===== src/rtl/serout_shifter.sv =====
// serout_shifter: POKEY-style serial output (SEROUT) transmitter.
//
// Holds one CPU-written word in a holding register. It moves that word into
// a shift register and sends it as a frame: a start bit (0), then DATA_BITS
// data bits LSB first, then an optional parity bit, then STOP_BITS stop bits
// (1). Every bit boundary falls on an external bit-tick enable.
//
// Optional build macro:
//   SEROUT_PARITY_EN - builds the parity state and the accumulator. The
//                      parity bit is XOR(data) ^ parityOdd.
//
// Parameters:
//   DATA_BITS   data bits per frame (5..16)
//   STOP_BITS   stop bits per frame (1..2)
//
// Ports:
//   clk          system clock, rising edge
//   nReset       asynchronous active-low reset
//   sdoBitTick   one-cycle bit-period enable
//   sdoWr        one-cycle holding-register write strobe
//   sdoData      word captured on sdoWr
//   forceBreak   holds the line low without disturbing sequencing
//   parityOdd    parity sense (1 = odd); used only with SEROUT_PARITY_EN
//   sdo          serial line, idle high
//   sdoEmptyIrq  one-cycle pulse after the holding register moves to the shifter
//   sdoFinish    sequencer idle and holding register empty
//   sdoOverrun   one-cycle pulse after a write lands on a full holding register
//   sdoBusy      sequencer not idle
module serout_shifter #(
    parameter int unsigned DATA_BITS = 8,
    parameter int unsigned STOP_BITS = 1
) (
    input  logic                 clk,
    input  logic                 nReset,
    input  logic                 sdoBitTick,
    input  logic                 sdoWr,
    input  logic [DATA_BITS-1:0] sdoData,
    input  logic                 forceBreak,
    input  logic                 parityOdd,
    output logic                 sdo,
    output logic                 sdoEmptyIrq,
    output logic                 sdoFinish,
    output logic                 sdoOverrun,
    output logic                 sdoBusy
);

    localparam int unsigned      CNT_W     = $clog2(DATA_BITS + 1);
    localparam logic [CNT_W-1:0] LAST_BIT  = CNT_W'(DATA_BITS);
    localparam logic [1:0]       LAST_STOP = 2'(STOP_BITS - 1);

    typedef enum logic [2:0] {
        IDLE,
        START,
        DATA,
`ifdef SEROUT_PARITY_EN
        PAR,
`endif
        STOP
    } state_t;

    state_t                 state_q, state_d;
    logic [DATA_BITS-1:0]   hold_q, hold_d;
    logic                   hold_full_q, hold_full_d;
    logic [DATA_BITS-1:0]   shift_q, shift_d;
    logic [CNT_W-1:0]       bit_cnt_q, bit_cnt_d;
    logic [1:0]             stop_cnt_q, stop_cnt_d;
    logic                   sdo_q, sdo_d;
    logic                   empty_irq_q, empty_irq_d;
    logic                   overrun_q, overrun_d;
    logic                   transfer;
`ifdef SEROUT_PARITY_EN
    logic                   par_q, par_d;
`else
    logic                   unused_parity;
    assign unused_parity = parityOdd;
`endif

    always_ff @(posedge clk or negedge nReset) begin
        if (!nReset) begin
            state_q     <= IDLE;
            hold_q      <= '0;
            hold_full_q <= 1'b0;
            shift_q     <= '0;
            bit_cnt_q   <= '0;
            stop_cnt_q  <= '0;
            sdo_q       <= 1'b1;
            empty_irq_q <= 1'b0;
            overrun_q   <= 1'b0;
`ifdef SEROUT_PARITY_EN
            par_q       <= 1'b0;
`endif
        end else begin
            state_q     <= state_d;
            hold_q      <= hold_d;
            hold_full_q <= hold_full_d;
            shift_q     <= shift_d;
            bit_cnt_q   <= bit_cnt_d;
            stop_cnt_q  <= stop_cnt_d;
            sdo_q       <= sdo_d;
            empty_irq_q <= empty_irq_d;
            overrun_q   <= overrun_d;
`ifdef SEROUT_PARITY_EN
            par_q       <= par_d;
`endif
        end
    end

    always_comb begin
        state_d     = state_q;
        hold_d      = hold_q;
        hold_full_d = hold_full_q;
        shift_d     = shift_q;
        bit_cnt_d   = bit_cnt_q;
        stop_cnt_d  = stop_cnt_q;
        sdo_d       = sdo_q;
        transfer    = 1'b0;
`ifdef SEROUT_PARITY_EN
        par_d       = par_q;
`endif

        if (sdoBitTick) begin
            unique case (state_q)
                IDLE: begin
                    if (hold_full_q) transfer = 1'b1;
                end
                START: begin
                    sdo_d     = shift_q[0];
                    shift_d   = shift_q >> 1;
                    bit_cnt_d = CNT_W'(1);
                    state_d   = DATA;
`ifdef SEROUT_PARITY_EN
                    par_d     = shift_q[0];
`endif
                end
                DATA: begin
                    if (bit_cnt_q < LAST_BIT) begin
                        sdo_d     = shift_q[0];
                        shift_d   = shift_q >> 1;
                        bit_cnt_d = bit_cnt_q + CNT_W'(1);
`ifdef SEROUT_PARITY_EN
                        par_d     = par_q ^ shift_q[0];
`endif
                    end else begin
`ifdef SEROUT_PARITY_EN
                        state_d    = PAR;
                        sdo_d      = par_q ^ parityOdd;
`else
                        state_d    = STOP;
                        sdo_d      = 1'b1;
                        stop_cnt_d = '0;
`endif
                    end
                end
`ifdef SEROUT_PARITY_EN
                PAR: begin
                    state_d    = STOP;
                    sdo_d      = 1'b1;
                    stop_cnt_d = '0;
                end
`endif
                STOP: begin
                    if (stop_cnt_q == LAST_STOP) begin
                        if (hold_full_q) begin
                            transfer = 1'b1;
                        end else begin
                            state_d = IDLE;
                            sdo_d   = 1'b1;
                        end
                    end else begin
                        stop_cnt_d = stop_cnt_q + 2'd1;
                    end
                end
                default: state_d = IDLE;
            endcase
        end

        if (transfer) begin
            shift_d = hold_q;
            state_d = START;
            sdo_d   = 1'b0;
        end

        // A write on a transfer edge refills the holding register, so the
        // write takes priority over the transfer's clear.
        if (sdoWr) begin
            hold_d      = sdoData;
            hold_full_d = 1'b1;
        end else if (transfer) begin
            hold_full_d = 1'b0;
        end

        empty_irq_d = transfer;
        overrun_d   = sdoWr & hold_full_q & ~transfer;
    end

    assign sdo         = sdo_q & ~forceBreak;
    assign sdoEmptyIrq = empty_irq_q;
    assign sdoOverrun  = overrun_q;
    assign sdoBusy     = (state_q != IDLE);
    assign sdoFinish   = (state_q == IDLE) & ~hold_full_q;

endmodule


===== config.mk =====
export PLATFORM = asap7
export DESIGN_NAME = serout_shifter
export DESIGN_NICKNAME = d
export VERILOG_FILES = /design/src/rtl/serout_shifter.sv
export SDC_FILE = /design/constraint.sdc
export NUM_CORES = 1
export LEC_CHECK = 0
export BUFFER_PORTS_ARGS = -buffer_cell BUFx4_ASAP7_75t_R
export CAP_MARGIN = 20
export CORE_ASPECT_RATIO = 0.5
export CORE_UTILIZATION = 58
export CORNER = BC
export DETAILED_ROUTE_END_ITERATION = 12
export PLACE_DENSITY = 0.78
export SYNTH_ARGS = -nofsm -noshare
export SYNTH_HDL_FRONTEND = slang
export SYNTH_SLANG_ARGS = --single-unit

===== constraint.sdc =====
# times in ps, capacitances in fF
create_clock -name clk -period 210 [get_ports clk]
set_input_delay 21 -clock clk [delete_from_list [all_inputs] [get_ports clk]]
set_output_delay 21 -clock clk [all_outputs]
set_load 3 [all_outputs]

==> results of run 1 <==
==> per-stage QoR <==
stage          total power [mW]  std cells  hold WS, ps  worst slack (ps)  area (um2)
2_1_floorplan             0.812        187        -4.79              42.7        24.4
3_3_place_gp              0.854        230         31.3              21.3        26.4
4_1_cts                   0.941        244         4.97              13.6        27.5
5_1_grt                   0.970        244         4.24              5.12        27.5
3_5_place_dp              0.862        230         31.2              19.8        26.4
6_report                  0.939        244         5.45              11.0        27.5
==> power by group <==
group	switching, mW	total, mW	leakage [nW]	internal [mW]
registers	0.0679	0.363	3.27	0.295
clock network	0.0571	0.0769	0.130	0.0197
logic	0.242	0.499	9.45	0.258
total	0.367	0.939	12.9	0.573
==> layer usage <==
layer / GRT usage / routed length (um) / share of wire
M3: 0.143 / 184 / 0.49
M2: 0.152 / 146 / 0.39
M7: 0 / 0 / 0
M4: 0.0324 / 39 / 0.10
M5: 0.0136 / 7 / 0.019
M6: 0 / 0 / 0
==> worst min-delay path: stages <==
cell                 delay (ps)
BUFx4_ASAP7_75t_R            18
NAND2x1_ASAP7_75t_R           6
AO21x1_ASAP7_75t_R           13
==> layout make-up <==
type	instances	area [um2]
clock buffers	3	0.219
fillers	205	11.0
inverters	30	1.40
multi-input cells	91	10.2
flip-flops and latches	28	10.6
well taps	32	0.933
tie cells	28	1.22
repair buffers	32	2.89
==> cell usage after synthesis (3+ instances only) <==
cell type / n
INVx1_ASAP7_75t_R: 27
AND3x1_ASAP7_75t_R: 7
BUFx2_ASAP7_75t_R: 6
AO21x1_ASAP7_75t_R: 16
AO31x2_ASAP7_75t_R: 7
NOR2x1_ASAP7_75t_R: 10
AND2x2_ASAP7_75t_R: 4
OA211x2_ASAP7_75t_R: 10
OR3x1_ASAP7_75t_R: 12
BUFx6f_ASAP7_75t_R: 3
DFFASRHQNx1_ASAP7_75t_R: 28
AND4x1_ASAP7_75t_R: 3
OA21x2_ASAP7_75t_R: 4
OR4x1_ASAP7_75t_R: 3
==> worst min path at each step <==
stage | startpoint | endpoint | slack, ps
6_report | sdoBitTick | bit_cnt_q[3] | 5
3_5_place_dp | nReset | state_q[0] | 31
4_1_cts | sdoBitTick | bit_cnt_q[3] | 5
3_3_place_gp | nReset | state_q[0] | 31
5_1_grt | sdoBitTick | bit_cnt_q[3] | 4
2_1_floorplan | nReset | sdo_q | -5
==> registers in the layout, summed over array words and instances, names as in the netlist <==
name         count
hold_q           8
shift_q          8
bit_cnt_q        4
state_q          2
stop_cnt_q       2
hold_full_q      1
sdoEmptyIrq      1
sdoOverrun       1
sdo_q            1
==> cell families after synthesis <==
family / Yosys count / synth area share
AOI/OAI and AO/OA: 48 / 0.269
xor gates and xnor gates: 1 / 0.00691
buffers and inverters: 40 / 0.102
DFF: 28 / 0.457
other: 1 / 0.00188
and+or+nand+nor: 42 / 0.163
==> flow_summary_export.csv, run 1 <==
group,metric,value,unit
yosys,yosys-top-cells-area,"DFFASRHQNx1_ASAP7_75t_R, AO31x2_ASAP7_75t_R, AO21x1_ASAP7_75t_R, INVx1_ASAP7_75t_R, OA211x2_ASAP7_75t_R",
clocking,worst_setup_hold_path_clk_slew,33,ps
global_route,grt.total_usage,0.0699,
floorplan,core,38.5,um2
yosys,postSynthCellCount,160,
outcome,status,"completed",
critical_path,worstSetupPathType,"flip-flop to flip-flop",
critical_path,worstPathRequired,235,ps
power_and_ir_drop,power.static_leakage,12.9,nW
critical_path,timing.critical_path.depth,4,
sta,worst_pin_slew,67.0,ps
global_route,first_pass_grt_wire_length,652,um
clocking,postCtsSetupRepairBufs,0,
sta,maxClockFrequency,5.03,GHz
clocking,ctsHoldBuffers,11,
drt,routed-via-count,1599,
yosys,synth.top_cell.area_share,0.457,
layout,final_core_util,0.714,
drt,detail-route-antenna-nets,0,
drt,vias_per_cell,6.55,
sta,grt_setup_unrepaired,"no",
floorplan,rows,16,
critical_path,reg2reg_setup_slack,11,ps
yosys,yosys_warnings,1,
placement,replace_congestion,0.520,
yosys,async_reset_ff_frac,1.00,
power_and_ir_drop,peakVddDrop,10.4,mV
layout,final_layout_size_suffix_gt1_frac,0.316,
critical_path,worst_setup_path_endpoint,"shift_q[3]",
flow_run,cap_viol_max_count,0,
min_path,holdPathStages,3,
critical_path,timing.critical_path.slowest_stage_cell,"DFFASRHQNx1_ASAP7_75t_R",
drt,detailedRoute.firstIterationViolations,68,
clocking,cts.htree.levels,1,
sta,final-setup-viol-count,0,
clocking,clockRootBuffer,"BUFx2_ASAP7_75t_R",
global_route,pin_count_of_the_biggest_net_entering_global_routing,23,
floorplan,fp.dieW,10.9,um
floorplan,io-pin-count,19,
yosys,share_of_synthesized_area_occupied_by_flip_flops_and_latches,0.457,
drt,drt_wl_total,378,um
clocking,cts_inserted_buffers,3,
critical_path,cells_along_the_critical_path,"AND2x2 -> OAI21x1 -> BUFx3 -> AO31x2",
sta,fin_crit_sh,0.947,
critical_path,startpoint,"state_q[0]",
critical_path,crit_path_start_kind,"flip-flop",
global_route,number_of_global_route_vias_before_repair,1513,
clocking,clock_insertion_delay_at_the_later_pin_of_the_skew_report,38,ps
placement,hpwl,268,um
clocking,tritoncts,"done",
sta,clock-skew-final,4.03,ps
yosys,postSynth.topFlopCell,"DFFASRHQNx1_ASAP7_75t_R",
critical_path,critPathBufInv,1,
drt,route.detailed.wl_per_inst,1.55,um
layout,syn2layout_area_growth,18.3,%
clocking,cts_resized,0,
floorplan,initial_core_util,0.603,
floorplan,floorplan_die_height,6.47,um
floorplan,die_area,70.9,um2
yosys,yosys_register_bits,28,
critical_path,worstSetupEndpointType,"flip-flop",
sta,maxSlewViolCount,0,
layout,num-nets-final,228,
critical_path,r2r.worst_path.cells,4,
placement,place.port_buffers,17,
power_and_ir_drop,power.density_cell_area,34200,nW/um2
yosys,post_synth_top_area_cell,"DFFASRHQNx1_ASAP7_75t_R",
critical_path,rr_endpoint,"shift_q[3]",
critical_path,critPathMaxStageDelay,67,ps
critical_path,path_delay_family,"flip-flops",
drt,drc,0,
layout,layout.cells.most_common_list,"DFFASRHQNx1_ASAP7_75t_R, TIEHIx1_ASAP7_75t_R, INVx1_ASAP7_75t_R",
critical_path,worstPathArrival,224,ps
sta,layout_min_cycle_time,199,ps
critical_path,path_max_fanout,10,
sta,slew-limit-headroom,0.791,
clocking,clockBufferDepth,2,
yosys,syn_avg_cell_area,0.145,um2
sta,final.setup.tns,0,ps
global_route,grt_overflow,0,
layout,number_of_diodes,0,
critical_path,timing.rr.start,"state_q[0]",
sta,hold_viol,0,
clocking,clock_tree_sinks,28,
yosys,syn-cell-area,23.2,um2
yosys,synthDistinctLibCells,30,
min_path,worstHoldPathType,"input port to flip-flop",
drt,dr.pass1.iters,2,
Power figures use the tool's default switching activity.
==> run 2: changes to the inputs <==
- CORE_UTILIZATION: 58 -> 60
- CTS_BUF_LIST: default -> BUFx4_ASAP7_75t_R
- PLACE_DENSITY: 0.78 -> 0.81
==> run 2 against run 1 <==
Against the previous run:
- count of clock-buffer cells in the layout stayed put
- clock skew is 1.5 ps lower
- fmax is 1.4% lower
- clock power is 25% higher
- power is 2.4% higher
- critical path type unchanged
- critical endpoint unchanged
==> flow_summary_export.csv, run 2 (synthesis gave the netlist of run 1 again) <==
group,metric,value,unit
outcome,status,"completed",
layout,syn2layout_area_growth,18.7,%
power_and_ir_drop,power.static_leakage,13.0,nW
placement,place.port_buffers,17,
sta,worst_pin_slew,69.5,ps
critical_path,path_max_fanout,11,
layout,layout.cells.most_common_list,"DFFASRHQNx1_ASAP7_75t_R, TIEHIx1_ASAP7_75t_R, INVx1_ASAP7_75t_R",
layout,largest_registers,"hold_q: 8 flops, shift_q: 8 flops, bit_cnt_q: 4 flops",
clocking,cts_inserted_buffers,3,
sta,grt_setup_unrepaired,"no",
layout,final_layout_size_suffix_gt1_frac,0.319,
drt,detailedRoute.firstIterationViolations,32,
sta,maxClockFrequency,4.96,GHz
drt,drt_wl_total,379,um
drt,detail-route-antenna-nets,0,
min_path,worstHoldPathType,"input port to flip-flop",
critical_path,crit_path_start_kind,"flip-flop",
global_route,number_of_global_route_vias_before_repair,1492,
sta,slew-limit-headroom,0.783,
sta,hold_viol,0,
clocking,clock_tree_sinks,28,
power_and_ir_drop,peakVddDrop,8.29,mV
sta,final-setup-viol-count,0,
critical_path,worstPathArrival,230,ps
placement,dp_worst_setup_slack,13.9,ps
power_and_ir_drop,power,0.962,mW
critical_path,worstPathRequired,239,ps
sta,post-route-worst-setup-slack,8.28,ps
sta,final.setup.tns,0,ps
clocking,tritoncts,"done",
floorplan,core,35.4,um2
global_route,first_pass_grt_wire_length,647,um
drt,m2Wirelength,141,um
global_route,grt_overflow,0,
floorplan,fp.dieW,10.8,um
clocking,worst_setup_hold_path_clk_slew,21,ps
floorplan,floorplan_die_height,6.40,um
placement,placed_cell_areas,26.4,um2
clocking,cts_resized,0,
drt,m3_wirelength,183,um
drt,route.detailed.wl_per_inst,1.56,um
clocking,clockRootBuffer,"BUFx4_ASAP7_75t_R",
power_and_ir_drop,power.density_cell_area,34900,nW/um2
drt,routed-via-count,1635,
clocking,cts.htree.levels,1,
sta,layout_min_cycle_time,202,ps
sta,clock-skew-final,2.50,ps
flow_run,cap_viol_max_count,0,
layout,fillCellCount,163,
sta,fin_crit_sh,0.961,
floorplan,initial_core_util,0.655,
floorplan,io-pin-count,19,
drt,wl_m4,46,um
drt,drc,0,
drt,vias_per_cell,6.73,
floorplan,die_area,69.1,um2
layout,final_area,27.6,um2
critical_path,worstSetupPathType,"flip-flop to flip-flop",
sta,maxSlewViolCount,0,
layout,num-nets-final,228,
clocking,ctsHoldBuffers,11,
critical_path,reg2reg_setup_slack,8,ps
placement,hpwl,274,um
clocking,clock_insertion_delay_at_the_later_pin_of_the_skew_report,41,ps
global_route,grt.total_usage,0.0722,
critical_path,worstSetupEndpointType,"flip-flop",
clocking,clockBufferDepth,2,
global_route,pin_count_of_the_biggest_net_entering_global_routing,19,
floorplan,rows,15,
clocking,postCtsSetupRepairBufs,0,
placement,replace_congestion,0.558,
drt,dr.pass1.iters,2,
layout,number_of_diodes,0,
run 2: cell type report:
class                      count  area (um2)  share of cell area
clock buffer                   3       0.306              0.0111
clock inverter                 1      0.0583             0.00212
inverter                      30        1.40              0.0508
multi-input combinational     91        10.2               0.370
sequential                    28        10.6               0.385
tap                           30       0.875              0.0317
tie                           28        1.22              0.0444
timing repair buffer          32        2.89               0.105
run 2: stage by stage:
stage | util | hold slack (ps) | cells
finish | 0.778 | 3.98 | 243
CTS | 0.778 | 3.80 | 243
global route | 0.778 | 4.20 | 243
floorplan | - | -4.79 | 187
global placement | 0.745 | 30.5 | 228
detailed placement | 0.745 | 30.9 | 228
run 2: final timing paths:
kind / startpoint / depth (start not counted) / end
setup / recovery: state_q[0] / 4 / shift_q[3]
hold / removal: sdoBitTick / 3 / bit_cnt_q[3]
min in group asynchronous: nReset / 3 / state_q[1]
setup reg to reg: state_q[0] / 4 / shift_q[3]
hold reg to reg: stop_cnt_q[0] / 1 / stop_cnt_q[0]
max in group asynchronous: nReset / 4 / hold_q[0]
run 2: metal layers:
| layer | up-vias | global-route usage | share of wire |
|---|---|---|---|
| M1 | 623 | - | - |
| M2 | 910 | 0.175 | 0.37 |
| M3 | 94 | 0.140 | 0.48 |
| M4 | 8 | 0.0284 | 0.12 |
| M5 | 0 | 0.0125 | 0.018 |
| M6 | 0 | 0 | 0 |
| M7 | - | 0 | 0 |
run 2: worst max-delay path, cell delays in order, from the launching register on:
cell,delay (ps)
DFFASRHQNx1_ASAP7_75t_R,68
AND2x2_ASAP7_75t_R,35
OAI21x1_ASAP7_75t_R,36
BUFx3_ASAP7_75t_R,27
AO31x2_ASAP7_75t_R,18
run 2: power by group:
part	switching, mW	leakage (nW)	internal [mW]
Clock	0.0601	0.261	0.0363
Combinational	0.243	9.45	0.258
Sequential	0.0700	3.27	0.295
Total	0.373	13.0	0.589
